--- config.mk ---
export PLATFORM = asap7
export DESIGN_NAME = alu_serial_flat
export DESIGN_NICKNAME = d
export VERILOG_FILES = /design/src/rtl/alu_pkg.sv /design/src/rtl/alu_serial_if.sv /design/src/rtl/alu_slice.sv /design/src/rtl/alu_serial.sv /design/src/flat_wrapper.sv
export SDC_FILE = /design/constraint.sdc
export NUM_CORES = 1
export LEC_CHECK = 0
export BUFFER_PORTS_ARGS = -buffer_cell BUFx2_ASAP7_75t_R
export CAP_MARGIN = 20
export CORE_MARGIN = 2
export CORE_UTILIZATION = 23
export CORNER = BC
export DETAILED_ROUTE_END_ITERATION = 6
export GPL_TIMING_DRIVEN = 0
export PLACE_DENSITY = 0.46
export SLEW_MARGIN = 20
export SYNTH_ARGS = -nofsm -noshare
export SYNTH_HDL_FRONTEND = slang
export SYNTH_SLANG_ARGS = --single-unit
--- constraint.sdc ---
# times in ps, capacitances in fF
create_clock -name clk -period 1230 [get_ports clk]
set_input_delay 123 -clock clk [delete_from_list [all_inputs] [get_ports clk]]
set_output_delay 123 -clock clk [all_outputs]
set_load 0.5 [all_outputs]
--- src/rtl/alu_pkg.sv ---
// Shared encodings for the serial ALU: op codes, FSM states, captured control word.
package alu_pkg;

  localparam logic [1:0] OP_AND = 2'b00;
  localparam logic [1:0] OP_OR  = 2'b01;
  localparam logic [1:0] OP_ADD = 2'b10;
  localparam logic [1:0] OP_SLT = 2'b11;

  typedef enum logic [1:0] {
    IDLE = 2'd0,
    RUN  = 2'd1,
    FIX  = 2'd2
  } state_t;

  typedef struct packed {
    logic       ainv;
    logic       binv;
    logic [1:0] op;
  } ctl_t;

endpackage

--- src/rtl/alu_serial_if.sv ---
// Request/response bundle of the serial ALU; master issues start+operands, slave returns status.
interface alu_serial_if #(
  parameter int W = 32
);
  logic         start;
  logic         Ainvert;
  logic         Binvert;
  logic [1:0]   Op;
  logic [W-1:0] a;
  logic [W-1:0] b;
  logic         busy;
  logic         done;
  logic [W-1:0] result;
  logic         carry_out;
  logic         overflow;
  logic         zero;

  modport master (
    output start, Ainvert, Binvert, Op, a, b,
    input  busy, done, result, carry_out, overflow, zero
  );

  modport slave (
    input  start, Ainvert, Binvert, Op, a, b,
    output busy, done, result, carry_out, overflow, zero
  );
endinterface

--- src/rtl/alu_slice.sv ---
// Combinational SLICE-bit ALU slice (ripple carry); Less drives bit 0 of the SLT result.
// msb_cin is the carry into the slice MSB, used for signed overflow on the final slice.
module alu_slice
  import alu_pkg::*;
#(
  parameter int SLICE = 8
) (
  input  logic             Ainvert,
  input  logic             Binvert,
  input  logic             CarryIn,
  input  logic [1:0]       Op,
  input  logic [SLICE-1:0] a,
  input  logic [SLICE-1:0] b,
  input  logic             Less,
  output logic [SLICE-1:0] Result,
  output logic             CarryOut,
  output logic             msb_cin
);
  logic [SLICE-1:0] aa, bb, sum;
  logic [SLICE:0]   c;

  always_comb begin
    aa   = Ainvert ? ~a : a;
    bb   = Binvert ? ~b : b;
    c    = '0;
    c[0] = CarryIn;
    sum  = '0;
    for (int i = 0; i < SLICE; i++) begin
      sum[i]   = aa[i] ^ bb[i] ^ c[i];
      c[i+1]   = (aa[i] & bb[i]) | (c[i] & (aa[i] ^ bb[i]));
    end
    Result = '0;
    case (Op)
      OP_AND:  Result = aa & bb;
      OP_OR:   Result = aa | bb;
      OP_ADD:  Result = sum;
      default: Result[0] = Less;
    endcase
  end

  assign CarryOut = c[SLICE];
  assign msb_cin  = c[SLICE-1];
endmodule

--- src/rtl/alu_serial.sv ---
// Multi-cycle W-bit ALU stepping one SLICE-bit slice per clock LSB-first; done pulses N+1 clocks after accept.
// No backpressure: start is taken only in IDLE, start while busy is dropped without queuing.
module alu_serial
  import alu_pkg::*;
#(
  parameter int W     = 32,
  parameter int SLICE = 8
) (
  input logic         clk,
  input logic         reset_n,
  alu_serial_if.slave bus
);
  localparam int N  = W / SLICE;
  localparam int CW = (N > 1) ? $clog2(N) : 1;

  if ((SLICE < 1) || (W % SLICE != 0) || (N < 1)) begin : g_param_check
    $error("alu_serial: W must be a non-zero multiple of SLICE");
  end

  state_t        state_q, state_d;
  logic [CW-1:0] cnt_q, cnt_d;
  ctl_t          ctl_q, ctl_d;
  logic [W-1:0]  a_q, a_d, b_q, b_d;
  logic [W-1:0]  shadow_q, shadow_d, result_q, result_d;
  logic          carry_q, carry_d;
  logic          busy_q, busy_d, done_q, done_d;
  logic          cout_q, cout_d, ovf_q, ovf_d, zero_q, zero_d;
  logic          cin_msb_q, cin_msb_d, cout_msb_q, cout_msb_d, sum_msb_q, sum_msb_d;

  logic [SLICE-1:0] sl_a, sl_b, sl_res;
  logic             sl_cout, sl_msb_cin, last, ovf_raw, set;

  assign sl_a    = a_q[int'(cnt_q)*SLICE +: SLICE];
  assign sl_b    = b_q[int'(cnt_q)*SLICE +: SLICE];
  assign last    = (cnt_q == CW'(N - 1));
  assign ovf_raw = cin_msb_q ^ cout_msb_q;
  assign set     = sum_msb_q ^ ovf_raw;

  alu_slice #(.SLICE(SLICE)) u_slice (
    .Ainvert  (ctl_q.ainv),
    .Binvert  (ctl_q.binv),
    .CarryIn  (carry_q),
    .Op       (ctl_q.op),
    .a        (sl_a),
    .b        (sl_b),
    .Less     (1'b0),
    .Result   (sl_res),
    .CarryOut (sl_cout),
    .msb_cin  (sl_msb_cin)
  );

  always_comb begin
    state_d    = state_q;
    cnt_d      = cnt_q;
    ctl_d      = ctl_q;
    a_d        = a_q;
    b_d        = b_q;
    shadow_d   = shadow_q;
    result_d   = result_q;
    carry_d    = carry_q;
    busy_d     = busy_q;
    done_d     = 1'b0;
    cout_d     = cout_q;
    ovf_d      = ovf_q;
    zero_d     = zero_q;
    cin_msb_d  = cin_msb_q;
    cout_msb_d = cout_msb_q;
    sum_msb_d  = sum_msb_q;
    case (state_q)
      IDLE: begin
        if (bus.start) begin
          state_d = RUN;
          a_d     = bus.a;
          b_d     = bus.b;
          ctl_d   = '{ainv: bus.Ainvert, binv: bus.Binvert, op: bus.Op};
          carry_d = bus.Binvert;
          cnt_d   = '0;
          busy_d  = 1'b1;
        end
      end
      RUN: begin
        shadow_d[int'(cnt_q)*SLICE +: SLICE] = sl_res;
        carry_d = sl_cout;
        cnt_d   = cnt_q + CW'(1);
        if (last) begin
          // sum MSB is rebuilt here because the slice shows Less, not the sum, for SLT
          cin_msb_d  = sl_msb_cin;
          cout_msb_d = sl_cout;
          sum_msb_d  = a_q[W-1] ^ ctl_q.ainv ^ b_q[W-1] ^ ctl_q.binv ^ sl_msb_cin;
          cnt_d      = '0;
          state_d    = FIX;
        end
      end
      FIX: begin
        if (ctl_q.op == OP_SLT) begin
          result_d    = '0;
          result_d[0] = set;
        end else begin
          result_d = shadow_q;
        end
        ovf_d   = ctl_q.op[1] ? ovf_raw : 1'b0;
        cout_d  = cout_msb_q;
        zero_d  = (result_d == '0);
        done_d  = 1'b1;
        busy_d  = 1'b0;
        state_d = IDLE;
      end
      default: state_d = IDLE;
    endcase
  end

  always_ff @(posedge clk or negedge reset_n) begin
    if (!reset_n) begin
      state_q    <= IDLE;
      cnt_q      <= '0;
      ctl_q      <= '0;
      a_q        <= '0;
      b_q        <= '0;
      shadow_q   <= '0;
      result_q   <= '0;
      carry_q    <= 1'b0;
      busy_q     <= 1'b0;
      done_q     <= 1'b0;
      cout_q     <= 1'b0;
      ovf_q      <= 1'b0;
      zero_q     <= 1'b0;
      cin_msb_q  <= 1'b0;
      cout_msb_q <= 1'b0;
      sum_msb_q  <= 1'b0;
    end else begin
      state_q    <= state_d;
      cnt_q      <= cnt_d;
      ctl_q      <= ctl_d;
      a_q        <= a_d;
      b_q        <= b_d;
      shadow_q   <= shadow_d;
      result_q   <= result_d;
      carry_q    <= carry_d;
      busy_q     <= busy_d;
      done_q     <= done_d;
      cout_q     <= cout_d;
      ovf_q      <= ovf_d;
      zero_q     <= zero_d;
      cin_msb_q  <= cin_msb_d;
      cout_msb_q <= cout_msb_d;
      sum_msb_q  <= sum_msb_d;
    end
  end

  assign bus.busy      = busy_q;
  assign bus.done      = done_q;
  assign bus.result    = result_q;
  assign bus.carry_out = cout_q;
  assign bus.overflow  = ovf_q;
  assign bus.zero      = zero_q;
endmodule

--- src/flat_wrapper.sv ---
// flat-port wrapper written by rule: the top's interface ports become plain ports
module alu_serial_flat import alu_pkg::*;
#(
  parameter int W     = 32,
  parameter int SLICE = 8
)
  (clk, reset_n, bus_start, bus_Ainvert, bus_Binvert, bus_Op, bus_a, bus_b, bus_busy, bus_done, bus_result, bus_carry_out, bus_overflow, bus_zero);
  alu_serial_if #(.W(W)) bus_i ();
  input logic clk;
  input logic reset_n;
  input wire logic [$bits(bus_i.start)-1:0] bus_start;
  input wire logic [$bits(bus_i.Ainvert)-1:0] bus_Ainvert;
  input wire logic [$bits(bus_i.Binvert)-1:0] bus_Binvert;
  input wire logic [$bits(bus_i.Op)-1:0] bus_Op;
  input wire logic [$bits(bus_i.a)-1:0] bus_a;
  input wire logic [$bits(bus_i.b)-1:0] bus_b;
  output wire logic [$bits(bus_i.busy)-1:0] bus_busy;
  output wire logic [$bits(bus_i.done)-1:0] bus_done;
  output wire logic [$bits(bus_i.result)-1:0] bus_result;
  output wire logic [$bits(bus_i.carry_out)-1:0] bus_carry_out;
  output wire logic [$bits(bus_i.overflow)-1:0] bus_overflow;
  output wire logic [$bits(bus_i.zero)-1:0] bus_zero;
  assign bus_i.start = bus_start;
  assign bus_i.Ainvert = bus_Ainvert;
  assign bus_i.Binvert = bus_Binvert;
  assign bus_i.Op = bus_Op;
  assign bus_i.a = bus_a;
  assign bus_i.b = bus_b;
  assign bus_busy = bus_i.busy;
  assign bus_done = bus_i.done;
  assign bus_result = bus_i.result;
  assign bus_carry_out = bus_i.carry_out;
  assign bus_overflow = bus_i.overflow;
  assign bus_zero = bus_i.zero;
  alu_serial #(.W(W), .SLICE(SLICE)) u_core (.clk(clk), .reset_n(reset_n), .bus(bus_i));
endmodule
# After elaboration in Yosys (flattened, before gate mapping)
# Cells that the tools add are included.
# op_classes
n_bitwise	50
shifts	4
n_eq_ne	8
reduce_logical	10
add_sub_neg	2
mux	19
# ops
operator	n
2-to-1 mux 32 bit	2
indexed part select 32 x 6 -> 8 bit	2
negation 5 -> 33 bit	1
variable shift 8 x 33 -> 32 bit, first input constant	1
indexed part select 8 x 33 -> 32 bit	1
bitwise mux 32 bit	1
zero test 32 bit	1
bitwise XOR 1 bit	22
one-hot mux 7 bit (3 select lines)	1
bitwise AND 1 bit	16
2-to-1 mux 8 bit	2
inverter 8 bit	2
AND reduction 2 bit	5
bitwise AND 8 bit	1
== test 2 bit, second input constant	4
2-to-1 mux 2 bit	4
OR 1 bit	8
OR 8 bit	1
one-hot mux 2 bit (2 select lines)	2
== test 2 x 1 -> 1 bit, second input constant	2
zero test 2 bit	2
2-to-1 mux 1 bit	4
one-hot mux 1 bit (2 select lines)	2
nonzero test 2 bit	2
other kinds (4)	4
# word_totals
register_bits	145
wordCells	111

# Logic depth before layout (Yosys ltp)
# Gate-level depths: netlist of the first run.
# logic_depth
depth_word	22
depth_mapped	22
mapped_depth_nobuf	20

# Hierarchy
# From an unflattened synthesis of the first run, not the netlist that was laid out.
# unflattened
hier_cells	689
area_unflattened_um2	108.898
# modules_own_cells
module	instances	cells_each	area_each_um2
alu_serial	1	618	100.631
alu_slice	1	71	8.267

# Least setup slack after synthesis of the first run
# OpenSTA, ideal clock, no wires.
# synth_timing
kind	flip-flop to flip-flop
startpoint	register u_core.cnt_q[1]
endpoint	register u_core.shadow_q[15]
setup_slack_ps	760.8
arrival_ps	453.7
t_required_ps	1214.5
path_buffers	2
setup_ps	15.5
stages_incl_launch_ff	23
period_less_slack_ps	469.2
cell_sequence	DFFASRHQNx1 > BUFx6f > BUFx6f > NAND2x1 > OA211x2 > AO21x1 > OR3x2 > FAx1 > INVx1 > FAx1 > FAx1 > INVx1 > FAx1 > FAx1 > INVx1 > FAx1 > INVx1 > FAx1 > INVx1 > FAx1 > AND3x1 > NOR2x1 > AOI22x1
# synth_between
elab_chain_cells	22
elab_cells_between_ends	51
# synth_lines
item	line_no	rtl
start, declared	alu_serial.sv:21	logic [CW-1:0] cnt_q, cnt_d;
start signal, assigned	alu_serial.sv:132	cnt_q <= cnt_d;
indexed part select 32 x 6 -> 8 bit, on equally long branches	alu_serial.sv:33, alu_serial.sv:34	
inverter 8 bit, on equally long branches	alu_slice.sv:23, alu_slice.sv:24	
2-to-1 mux 8 bit, on equally long branches	alu_slice.sv:23, alu_slice.sv:24	
bitwise XOR 1 bit	alu_slice.sv:30	c[i+1] = (aa[i] & bb[i]) | (c[i] & (aa[i] ^ bb[i]));
bitwise AND 1 bit	alu_slice.sv:30	
OR 1 bit	alu_slice.sv:30	
bitwise AND 1 bit	alu_slice.sv:30	
OR 1 bit	alu_slice.sv:30	
[... 7 more ...]	-	
OR 1 bit	alu_slice.sv:30	
bitwise AND 1 bit	alu_slice.sv:30	
OR 1 bit (*)	alu_slice.sv:30	
via u_core.sl_msb_cin	alu_serial.sv:31	logic sl_cout, sl_msb_cin, last, ovf_raw, set;
bitwise XOR 1 bit (*)	alu_slice.sv:29	sum[i] = aa[i] ^ bb[i] ^ c[i];
one-hot mux 7 bit (3 select lines) (*)	alu_slice.sv:33	case (Op)
indexed part select 8 x 33 -> 32 bit (*)	alu_serial.sv:82	shadow_d[int'(cnt_q)*SLICE +: SLICE] = sl_res;
bitwise mux 32 bit (*)	alu_serial.sv:82	
end signal, assigned	alu_serial.sv:136	shadow_q <= shadow_d;
end, declared	alu_serial.sv:24	logic [W-1:0] shadow_q, shadow_d, result_q, result_d;
# The timed path passes the listed nets; every way through them passes the cells marked *.
# A chain may end at the register's enable or synchronous reset.

# Worst setup path in the final report of the first run
# layout_timing
startpoint	register u_core.cnt_q[1]
endpoint	register u_core.shadow_q[7]
# Same word-level chain as after synthesis.

==> results of run 1 <==
==> through the flow <==
stage	utilization	cell area [um^2]
2_1_floorplan	-	116
3_3_place_gp	0.273	128
3_5_place_dp	0.275	129
4_1_cts	0.291	137
5_1_grt	0.291	137
6_report	0.291	137
==> critical path: stages (launching register included) <==
cell                     delay (ps)
DFFASRHQNx1_ASAP7_75t_R          52
BUFx6f_ASAP7_75t_R               21
BUFx6f_ASAP7_75t_R               20
NAND2x1_ASAP7_75t_R              11
OA211x2_ASAP7_75t_R              29
AO21x1_ASAP7_75t_R               16
OR3x2_ASAP7_75t_R                28
FAx1_ASAP7_75t_R                 20
INVx1_ASAP7_75t_R                14
FAx1_ASAP7_75t_R                 24
FAx1_ASAP7_75t_R                 20
INVx1_ASAP7_75t_R                14
FAx1_ASAP7_75t_R                 21
FAx1_ASAP7_75t_R                 20
INVx1_ASAP7_75t_R                13
FAx1_ASAP7_75t_R                 17
INVx1_ASAP7_75t_R                13
FAx1_ASAP7_75t_R                 31
INVx1_ASAP7_75t_R                17
FAx1_ASAP7_75t_R                 29
AND3x1_ASAP7_75t_R               34
NOR2x1_ASAP7_75t_R               15
AOI22x1_ASAP7_75t_R              12
==> flip-flops by register name (all words and copies together) (netlist names) <==
signal / cells
u_core.ctl_q: 4
u_core.bus.result: 32
u_core.cout_msb_q: 1
u_core.bus.zero: 1
u_core.shadow_q: 32
u_core.cnt_q: 2
u_core.state_q: 2
u_core.bus.overflow: 1
u_core.cin_msb_q: 1
u_core.bus.carry_out: 1
u_core.sum_msb_q: 1
u_core.carry_q: 1
u_core.bus.done: 1
u_core.bus.busy: 1
u_core.a_q: 32
u_core.b_q: 32
==> metal layers <==
| layer | up-vias | wire [um] | GRT usage |
|---|---|---|---|
| M6 | 0 | 0 | 0 |
| M4 | 90 | 213 | 0.0238 |
| M3 | 288 | 1420 | 0.103 |
| M1 | 2840 | - | - |
| M5 | 0 | 117 | 0.0194 |
| M7 | - | 0 | 0 |
| M2 | 4300 | 1150 | 0.112 |
==> area by class of cell <==
class | instances | area share
sequential | 145 | 0.402
clock inverter | 8 | 0.00534
buffer | 50 | 0.0282
clock buffer | 24 | 0.0500
tie | 145 | 0.0464
timing repair buffer | 109 | 0.0620
multi-input combinational | 471 | 0.350
inverter | 67 | 0.0217
tap | 160 | 0.0342
==> placed cells by master, fill, tap and decap left out <==
cell type,n
AND2x2_ASAP7_75t_R,38
AND3x1_ASAP7_75t_R,15
AND4x1_ASAP7_75t_R,6
AND5x1_ASAP7_75t_R,3
AO21x1_ASAP7_75t_R,111
AO222x2_ASAP7_75t_R,2
AOI21x1_ASAP7_75t_R,2
AOI22x1_ASAP7_75t_R,24
BUFx12_ASAP7_75t_R,5
BUFx16f_ASAP7_75t_R,18
BUFx2_ASAP7_75t_R,150
BUFx3_ASAP7_75t_R,4
BUFx4_ASAP7_75t_R,1
BUFx6f_ASAP7_75t_R,2
BUFx8_ASAP7_75t_R,3
DFFASRHQNx1_ASAP7_75t_R,145
FAx1_ASAP7_75t_R,8
INVx1_ASAP7_75t_R,66
INVx3_ASAP7_75t_R,2
INVx4_ASAP7_75t_R,4
INVx5_ASAP7_75t_R,3
MAJx2_ASAP7_75t_R,1
NAND2x1_ASAP7_75t_R,31
NAND2x2_ASAP7_75t_R,1
NOR2x1_ASAP7_75t_R,110
OA211x2_ASAP7_75t_R,17
OA21x2_ASAP7_75t_R,16
OAI21x1_ASAP7_75t_R,17
OAI22x1_ASAP7_75t_R,31
OR2x2_ASAP7_75t_R,4
OR3x1_ASAP7_75t_R,19
OR3x2_ASAP7_75t_R,6
OR4x1_ASAP7_75t_R,1
TIEHIx1_ASAP7_75t_R,145
XNOR2x1_ASAP7_75t_R,1
XNOR2x2_ASAP7_75t_R,7
==> cells by family after synthesis <==
logic type / after synthesis
AND/OR/NAND/NOR: 234
AO/OA/AOI/OAI: 220
flip-flops: 145
buffers and inverters: 117
adder cells (fa/ha/maj): 9
XOR/XNOR: 8
other: 1
==> final timing paths <==
check,from,endpoint,slack (ps),cells past startpoint
worst min register to register,u_core.bus.result[5],u_core.bus.result[5],38,1
worst max-delay path,u_core.cnt_q[1],u_core.shadow_q[7],703,22
worst min-delay path,u_core.bus.result[5],u_core.bus.result[5],38,1
max in group asynchronous,reset_n,u_core.shadow_q[2],1066,2
worst max register to register,u_core.cnt_q[1],u_core.shadow_q[7],703,22
min in group asynchronous,reset_n,u_core.b_q[20],69,1
==> power breakdown <==
part           switching (uW)  internal, uW  total [uW]  leakage (uW)
Sequential               81.9           308         390        0.0168
Clock                    85.7           164         249       0.00737
Combinational             370           335         705        0.0412
==> flow_metrics.env, run 1 <==
export IMPL_outcome="completed"
export IMPL_grt_use_total=0.0527
export IMPL_yosysSeqAreaShare=0.502
export IMPL_finalSetupViolations=0
export IMPL_io_pins=108
export IMPL_post_route_period_util=0.429
export IMPL_timing_setup_tns_ps=0
export IMPL_cts_hold_fix_buffers=0
export IMPL_core_rowCount=80
export IMPL_max_cap_violations=0
export IMPL_seqCellArea_um2=55.0
export IMPL_fmaxAchievable_ghz=1.90
export IMPL_yosys_most_used_dff="DFFASRHQNx1_ASAP7_75t_R"
export IMPL_syn_to_final_growth_pct=24.6
export IMPL_detail_route_antenna_nets=0
export IMPL_clock_skew_final_ps=15.3
export IMPL_synthTopCellsByArea="DFFASRHQNx1_ASAP7_75t_R (50%), AO21x1_ASAP7_75t_R (8.9%), NOR2x1_ASAP7_75t_R (8.8%)"
export IMPL_fp_dieW_um=25.8
export IMPL_pre_cts_ws_ps=717
export IMPL_synth_cell_type_count=30
export IMPL_final_hold_slack_ps=38.5
export IMPL_remaining_drc_errors=0
export IMPL_multi_input_area_um2=47.8
export IMPL_slew_viol_final=0
export IMPL_hold_violations=0
export IMPL_vias=7518
export IMPL_drt_iter0_drc=133
export IMPL_first_global_vias=7124
export IMPL_drive_gt1_frac=0.279
export IMPL_post_synth_fa_ha_maj_area_fraction=0.0161
export IMPL_pin_count_of_the_biggest_net_entering_global_routing=57
export IMPL_ctsLongestPathBuffers=2
export IMPL_detailedRoute_firstPassIterationCount=4
export IMPL_max_slew_worst_pin_slew_ps=126
export IMPL_antenna_cells=0
export IMPL_fin_total_pwr_uw=1340
export IMPL_globalRoute_totalOverflow=0
export IMPL_post_place_cells=1147
export IMPL_async_flop_share=1.00
export IMPL_ys_top_cells_by_count="DFFASRHQNx1_ASAP7_75t_R (145), AO21x1_ASAP7_75t_R (111), NOR2x1_ASAP7_75t_R (110)"
export IMPL_setup_repair_after_global_routing_missed_its_margin="no"
export IMPL_worstSetupEndpointType="flop"
export IMPL_clkSinkCount=145
export IMPL_crit_path_required_time_ps=1270
export IMPL_wirelength_um=2900
export IMPL_dieHeight_um=25.8
export IMPL_synth_compound_area_frac=0.218
export IMPL_yosysTopAreaCellShare=0.502
export IMPL_gp_routability_congestion=0.548
export IMPL_post_cts_resize_count=0
export IMPL_power_ir_vdd_worst_mv=3.03
export IMPL_start_util=0.233
export IMPL_grt_pass1_wl_um=4300
export IMPL_critical_path_startpoint_type="flop"
export IMPL_core_um2=470
export IMPL_cts_tree="built"
export IMPL_overall_die_area_um2=667
export IMPL_clock_tree_root_cell="BUFx8_ASAP7_75t_R"
export IMPL_route_detailed_vias_per_inst=6.38
export IMPL_fin_nets=1085
export IMPL_ctsHtreeMaxLevel=4
export IMPL_layout_setup_ws_ps=703
export IMPL_path_class="flop to flop"
export IMPL_synth_xor_area_share=0.0118
export IMPL_synth_area_um2=110
export IMPL_instances_no_fill=1179
export IMPL_synth_seq_cells=145
export IMPL_timing_critical_path_fanout_max=10
export IMPL_leakagePower_uw=0.0653
export IMPL_powerDensity_nw_per_um2=9840
export IMPL_numCtsBuffers=17
export IMPL_finalCriticalPeriod_ps=527
export IMPL_synth_warnings=1
export IMPL_synthesis_area_per_instance_um2=0.149
export IMPL_filler_cells=2235
export IMPL_portBuffers=107
export IMPL_detail_placement_hpwl_um=2230
export IMPL_synthMostInstantiatedCell="DFFASRHQNx1_ASAP7_75t_R"
export IMPL_clk_pin_slew_worst_paths_ps=11
export IMPL_post_synthesis_share_of_cell_area_spent_on_and_or_nand_and_nor_gates=0.190
export IMPL_synth_comb_area_leader="compound AO/OA/AOI/OAI gates"
export IMPL_arrival_ps=567
export IMPL_worst_hold_path_type="flop to flop"
export IMPL_worstSkewPairLatency_ps=68
export IMPL_synth_cells=734
export IMPL_yosysTopAreaCell="DFFASRHQNx1_ASAP7_75t_R"
export IMPL_drt_wirelength_per_cell_um=2.46
export IMPL_postCtsSetupRepairBufs=0
export IMPL_max_slew_margin_rel=0.605
No activity file was read; power rests on OpenSTA's default activity.
==> run 2, diff against run 1 <==
- clock period: 1230 -> 495 ps (I/O delays scaled with it)
==> run 2 against run 1 <==
  * The run now ends with setup timing unresolved
  * Sequential share of layout area decreased by 1.7 points
  * Sequential cell count unchanged
  * Power increased to 2.5 times the previous value
  * Combinational power increased to 2.6 times the previous value
  * Clock skew decreased by 1.3 ps
  * Core utilization increased by 1.3 points
  * Critical endpoint is now u_core.sum_msb_q
  * Largest cell class unchanged
  * Largest power group unchanged
  * Highest routed layer unchanged
==> flow_metrics.env, run 2 (synthesized netlist as in run 1, its figures left out) <==
export IMPL_pre_cts_ws_ps=-18.5
export IMPL_clock_tree_root_cell="BUFx8_ASAP7_75t_R"
export IMPL_core_um2=470
export IMPL_worstSetupEndpointType="flop"
export IMPL_setup_repair_after_global_routing_missed_its_margin="yes"
export IMPL_timing_critical_path_fanout_max=4
export IMPL_wirelength_um=2930
export IMPL_path_cells="BUFx6f -> BUFx6f -> AND2x4 -> AO21x1 -> AND3x1 -> OR3x2 -> FAx1 -> INVx1 -> FAx1 -> FAx1 -> INVx1 -> FAx1 -> FAx1 -> INVx1 -> FAx1 -> INVx1 -> FAx1 -> BUFx3 -> XNOR2x2 -> XNOR2x2 -> XNOR2x2 -> OA21x2"
export IMPL_gp_routability_congestion=0.548
export IMPL_path_class="flop to flop"
export IMPL_start_util=0.233
export IMPL_leakagePower_uw=0.0695
export IMPL_clk_pin_slew_worst_paths_ps=12
export IMPL_max_slew_worst_pin_slew_ps=125
export IMPL_critical_path_startpoint_type="flop"
export IMPL_portBuffers=107
export IMPL_timing_critical_path_to="u_core.sum_msb_q"
export IMPL_pin_count_of_the_biggest_net_entering_global_routing=57
export IMPL_max_cap_violations=0
export IMPL_grt_use_total=0.0530
export IMPL_globalRoute_totalOverflow=0
export IMPL_arrival_ps=538
export IMPL_antenna_cells=0
export IMPL_vias=7903
export IMPL_worstSkewPairLatency_ps=67
export IMPL_final_common_cell="BUFx2_ASAP7_75t_R"
export IMPL_overall_die_area_um2=667
export IMPL_first_global_vias=7389
export IMPL_crit_path_required_time_ps=537
export IMPL_crit_path_max_incr_delay_ps=55
export IMPL_io_pins=108
export IMPL_rr_startpoint="u_core.cnt_q[1]"
export IMPL_path_common_cell="FAx1_ASAP7_75t_R"
export IMPL_fin_nets=1159
export IMPL_numCtsBuffers=17
export IMPL_detail_route_antenna_nets=0
export IMPL_fp_dieW_um=25.8
export IMPL_finalSetupViolations=1
export IMPL_wl_m2_um=1200
export IMPL_hold_violations=0
export IMPL_core_rowCount=80
export IMPL_timing_setup_tns_ps=-1.03
export IMPL_ctsHtreeMaxLevel=4
export IMPL_cts_tree="built"
export IMPL_detail_placement_hpwl_um=2230
export IMPL_dieHeight_um=25.8
export IMPL_worst_r2r_path_depth=22
export IMPL_wl_m4_um=155
export IMPL_syn_to_final_growth_pct=30.1
export IMPL_layout_setup_ws_ps=-1.03
export IMPL_post_route_period_util=1.00
export IMPL_outcome="complete, but fails checks"
export IMPL_layout_common_cells="BUFx2_ASAP7_75t_R (215), DFFASRHQNx1_ASAP7_75t_R (145), TIEHIx1_ASAP7_75t_R (145)"
export IMPL_critical_path_slowest_cell="DFFASRHQNx1_ASAP7_75t_R"
export IMPL_ctsLongestPathBuffers=2
export IMPL_path_delay_family="adder cells"
export IMPL_worst_path_stages=22
export IMPL_total_placed_instance_area_um2=129
export IMPL_powerDensity_nw_per_um2=23800
export IMPL_detailedRoute_firstPassIterationCount=4
export IMPL_drive_gt1_frac=0.331
export IMPL_slew_viol_final=0
export IMPL_m3_length_um=1480
export IMPL_grt_pass1_wl_um=4380
export IMPL_power_ir_vdd_worst_mv=7.54
export IMPL_total_non_filler_cell_area_in_the_finished_layout_um2=143
export IMPL_remaining_drc_errors=0
export IMPL_drt_wirelength_per_cell_um=2.34
export IMPL_critPathLaunch="u_core.cnt_q[1]"
export IMPL_failing_checks="setup timing"
export IMPL_max_slew_margin_rel=0.609
export IMPL_worstPathBufferInverterCount=7
export IMPL_clkSinkCount=145
export IMPL_clock_skew_final_ps=13.9
export IMPL_worst_hold_path_type="input pin to flop"
export IMPL_finalCriticalPeriod_ps=496
export IMPL_fmaxAchievable_ghz=2.02
export IMPL_regToRegSetupSlack_ps=-1
export IMPL_regToRegEndpoint="u_core.sum_msb_q"
export IMPL_drt_iter0_drc=150
export IMPL_route_detailed_vias_per_inst=6.31
[run 2: cell types whose count changed in the layout (fill, tap and decap cells not counted), sizes merged]
cell,change
BUF,+74
[run 2: how the worst min path moves through the flow]
stage | startpoint | to | depth (start not counted)
after floorplan | reset_n | u_core.a_q[0] | 0
after detailed placement | u_core.bus.result[5] | u_core.bus.result[5] | 1
after global placement | u_core.bus.result[5] | u_core.bus.result[5] | 1
final | bus_a[9] | u_core.a_q[9] | 2
after global routing | bus_a[9] | u_core.a_q[9] | 2
after CTS | bus_b[30] | u_core.b_q[30] | 2
[run 2: cell type report]
cell class	instances	area [um^2]
clock buffer	24	6.82
sequential	145	55.0
clock inverter	8	0.729
fill	2248	327
timing repair buffer	183	14.1
tie	145	6.34
multi-input combinational	471	48.0
buffer	50	4.11
inverter	67	2.96
tap	160	4.67
[run 2: per-stage QoR]
step                       util  total power (uW)  hold WS (ps)  std cells
after global placement    0.273              2740          38.6       1145
after floorplan               -              2430          32.6        878
final                     0.303              3400          1.72       1253
after global routing      0.303              3540        0.0257       1253
after CTS                 0.302              3420        0.0202       1244
after detailed placement  0.275              2750          38.5       1147
[run 2: repair_timing]
action / 4_1_cts / 5_1_grt
endpoints found under the setup margin: 5 / 5
setup buffers: 6 / 1
hold endpoints to repair: 66 / 8
resized for setup: 11 / 4
hold buffers: 59 / 8
pin swaps: 6 / 8
[run 2: power by group]
group / total, uW / internal, uW / switching, uW
registers: 970 / 765 / 205
logic: 1810 / 877 / 933
clock network: 619 / 406 / 213
[run 2: layer usage]
metal,vias to the layer above,track usage,part of all wire
M1,2988,-,-
M2,4543,0.117,0.41
M3,296,0.108,0.51
M4,76,0.0172,0.053
M5,0,0.0159,0.030
M6,0,0,0
M7,-,0,0
==> run 3, diff against run 2 <==
- CORE_MARGIN: 2 -> unset
==> run 3 against run 2 <==
  * The run now ends clean
  * Register-to-register slack improved by 15 ps
  * Cell area shrank 0.65%
  * Via count fell by 0.10%
  * Sequential power is essentially flat
  * First-iteration DRC count rose by 15%
  * Count of clock-buffer cells in the layout fell by 3
  * Combinational power about the same
  * Power decreased by 0.94%
  * Worst setup slack better by 15 ps
  * Sequential cell count unchanged
  * Critical endpoint is now u_core.shadow_q[15]
  * Largest power group unchanged
==> flow_metrics.env, run 3 (synthesized netlist as in run 1, its figures left out) <==
export IMPL_outcome="completed"
export IMPL_worst_r2r_path_depth=21
export IMPL_max_slew_worst_pin_slew_ps=110
export IMPL_worstSkewPairLatency_ps=62
export IMPL_finalSetupViolations=0
export IMPL_cts_tree="built"
export IMPL_wirelength_um=2820
export IMPL_grt_use_m2=0.141
export IMPL_antenna_cells=0
export IMPL_regToRegSetupSlack_ps=14
export IMPL_syn_to_final_growth_pct=29.3
export IMPL_drive_gt1_frac=0.328
export IMPL_overall_die_area_um2=568
export IMPL_instances_no_fill=1246
export IMPL_clock_skew_final_ps=6.21
export IMPL_arrival_ps=524
export IMPL_hold_violations=0
export IMPL_m3_length_um=1420
export IMPL_critical_path_startpoint_type="flop"
export IMPL_clkSinkCount=145
export IMPL_leakagePower_uw=0.0688
export IMPL_pre_cts_ws_ps=-17.5
export IMPL_top_usage_layer="M2"
export IMPL_power_ir_vdd_worst_mv=5.81
export IMPL_final_hold_slack_ps=2.80
export IMPL_final_common_cell="BUFx2_ASAP7_75t_R"
export IMPL_worst_hold_path_type="input pin to async pin"
export IMPL_core_rowCount=80
export IMPL_fp_dieW_um=23.8
export IMPL_drt_wirelength_per_cell_um=2.26
export IMPL_rr_startpoint="u_core.cnt_q[0]"
export IMPL_powerDensity_nw_per_um2=23800
export IMPL_clk_pin_slew_worst_paths_ps=10
export IMPL_critPathLaunch="u_core.cnt_q[0]"
export IMPL_route_detailed_vias_per_inst=6.34
export IMPL_finalCriticalPeriod_ps=481
export IMPL_path_class="flop to flop"
export IMPL_wl_m4_um=141
export IMPL_layout_setup_ws_ps=14.4
export IMPL_numCtsBuffers=17
export IMPL_first_global_vias=7397
export IMPL_detailedRoute_firstPassIterationCount=3
export IMPL_grt_pass1_wl_um=4230
export IMPL_pin_count_of_the_biggest_net_entering_global_routing=59
export IMPL_filler_cells=2248
export IMPL_worstSetupEndpointType="flop"
export IMPL_setup_repair_after_global_routing_missed_its_margin="yes"
export IMPL_dieHeight_um=23.8
export IMPL_drt_iter0_drc=172
export IMPL_core_um2=470
export IMPL_timing_setup_tns_ps=0
export IMPL_portBuffers=107
export IMPL_remaining_drc_errors=0
export IMPL_gp_routability_congestion=0.544
export IMPL_max_cap_violations=0
export IMPL_ctsLongestPathBuffers=2
export IMPL_detail_route_antenna_nets=0
export IMPL_timing_critical_path_fanout_max=9
export IMPL_fin_nets=1153
export IMPL_fmaxAchievable_ghz=2.08
export IMPL_wl_m2_um=1170
export IMPL_io_pins=108
export IMPL_layout_common_cells="BUFx2_ASAP7_75t_R (208), DFFASRHQNx1_ASAP7_75t_R (145), TIEHIx1_ASAP7_75t_R (145)"
export IMPL_ctsHtreeMaxLevel=4
export IMPL_globalRoute_totalOverflow=0
export IMPL_grt_use_total=0.0613
export IMPL_timing_critical_path_to="u_core.shadow_q[15]"
export IMPL_vias=7895
export IMPL_grt_m4_usage=0.0176
export IMPL_post_route_period_util=0.971
export IMPL_clock_tree_root_cell="BUFx8_ASAP7_75t_R"
export IMPL_start_util=0.233
export IMPL_detail_placement_hpwl_um=2130
export IMPL_max_slew_margin_rel=0.658
export IMPL_use_m3=0.124
export IMPL_post_place_cells=1147
export IMPL_slew_viol_final=0
export IMPL_regToRegEndpoint="u_core.shadow_q[15]"
export IMPL_crit_path_required_time_ps=538
[run 3: changes by cell type in the layout (fill, tap and decap cells not counted), moves of 2 or more]
cell and change:
INVx5_ASAP7_75t_R +2, BUFx8_ASAP7_75t_R -2, BUFx12_ASAP7_75t_R -2, BUFx2_ASAP7_75t_R -7, INVx3_ASAP7_75t_R +3, INVx4_ASAP7_75t_R -3
BUFx4f_ASAP7_75t_R -2, BUFx3_ASAP7_75t_R +3
[run 3: report_power, final]
part           switching (uW)  internal [uW]
combinational             939            881
sequential                204            765
clock                     214            363
total                    1360           2010
[run 3: final cells by class]
class	count	area (um^2)	share of cell area
Clock buffer	21	6.08	0.0429
Tap cell	160	4.67	0.0329
Tie cell	145	6.34	0.0448
Inverter	67	2.96	0.0209
Buffer	49	4.07	0.0287
Sequential cell	145	55.0	0.388
Multi-Input combinational cell	471	48.0	0.339
Timing Repair Buffer	178	13.7	0.0966
Clock inverter	10	0.889	0.00628
[run 3: worst min-delay path by stage]
stage,endpoint,start,slack (ps),depth (start not counted)
finish,u_core.b_q[23],reset_n,3,1
global route,u_core.b_q[11],reset_n,0.3,1
CTS,u_core.b_q[29],bus_b[29],0.2,2
detailed placement,u_core.bus.result[5],u_core.bus.result[5],39,1
global placement,u_core.bus.overflow,u_core.bus.overflow,38,1
floorplan,u_core.a_q[0],reset_n,33,0
[run 3: critical path, cell delays in order, from the launching register on]
cell and delay (ps):
DFFASRHQNx1_ASAP7_75t_R 39, BUFx3_ASAP7_75t_R 23, NOR2x1_ASAP7_75t_R 22, OA211x2_ASAP7_75t_R 32
AO21x1_ASAP7_75t_R 17, OR3x2_ASAP7_75t_R 28, FAx1_ASAP7_75t_R 17, INVx1_ASAP7_75t_R 14
FAx1_ASAP7_75t_R 24, FAx1_ASAP7_75t_R 19, INVx1_ASAP7_75t_R 13, FAx1_ASAP7_75t_R 20
FAx1_ASAP7_75t_R 20, INVx1_ASAP7_75t_R 13, FAx1_ASAP7_75t_R 17, INVx1_ASAP7_75t_R 13
FAx1_ASAP7_75t_R 23, INVx1_ASAP7_75t_R 16, FAx1_ASAP7_75t_R 29, AND3x2_ASAP7_75t_R 31
NOR2x1_ASAP7_75t_R 13, AOI22x1_ASAP7_75t_R 11
[run 3: per-stage QoR]
stage	area (um^2)	util	power, uW
3_5_place_dp	129	0.275	2750
5_1_grt	142	0.301	3500
3_3_place_gp	128	0.273	2740
6_report	142	0.301	3370
2_1_floorplan	116	-	2430
4_1_cts	141	0.301	3380
[run 3: timing repair]
action,4_1_cts,5_1_grt
gates cloned,0,0
setup buffers,7,2
pin swaps,13,15
hold buffers,59,1
hold endpoints to repair,59,1
resized for setup,13,3
setup endpoints to repair,5,5
[run 3: routing by layer]
layer  part of all wire  vias to the layer above
M3                 0.50                      278
M1                    -                     2975
M6                    0                        0
M4                0.050                       69
M2                 0.42                     4573
M5                0.030                        0
M7                    0                        -
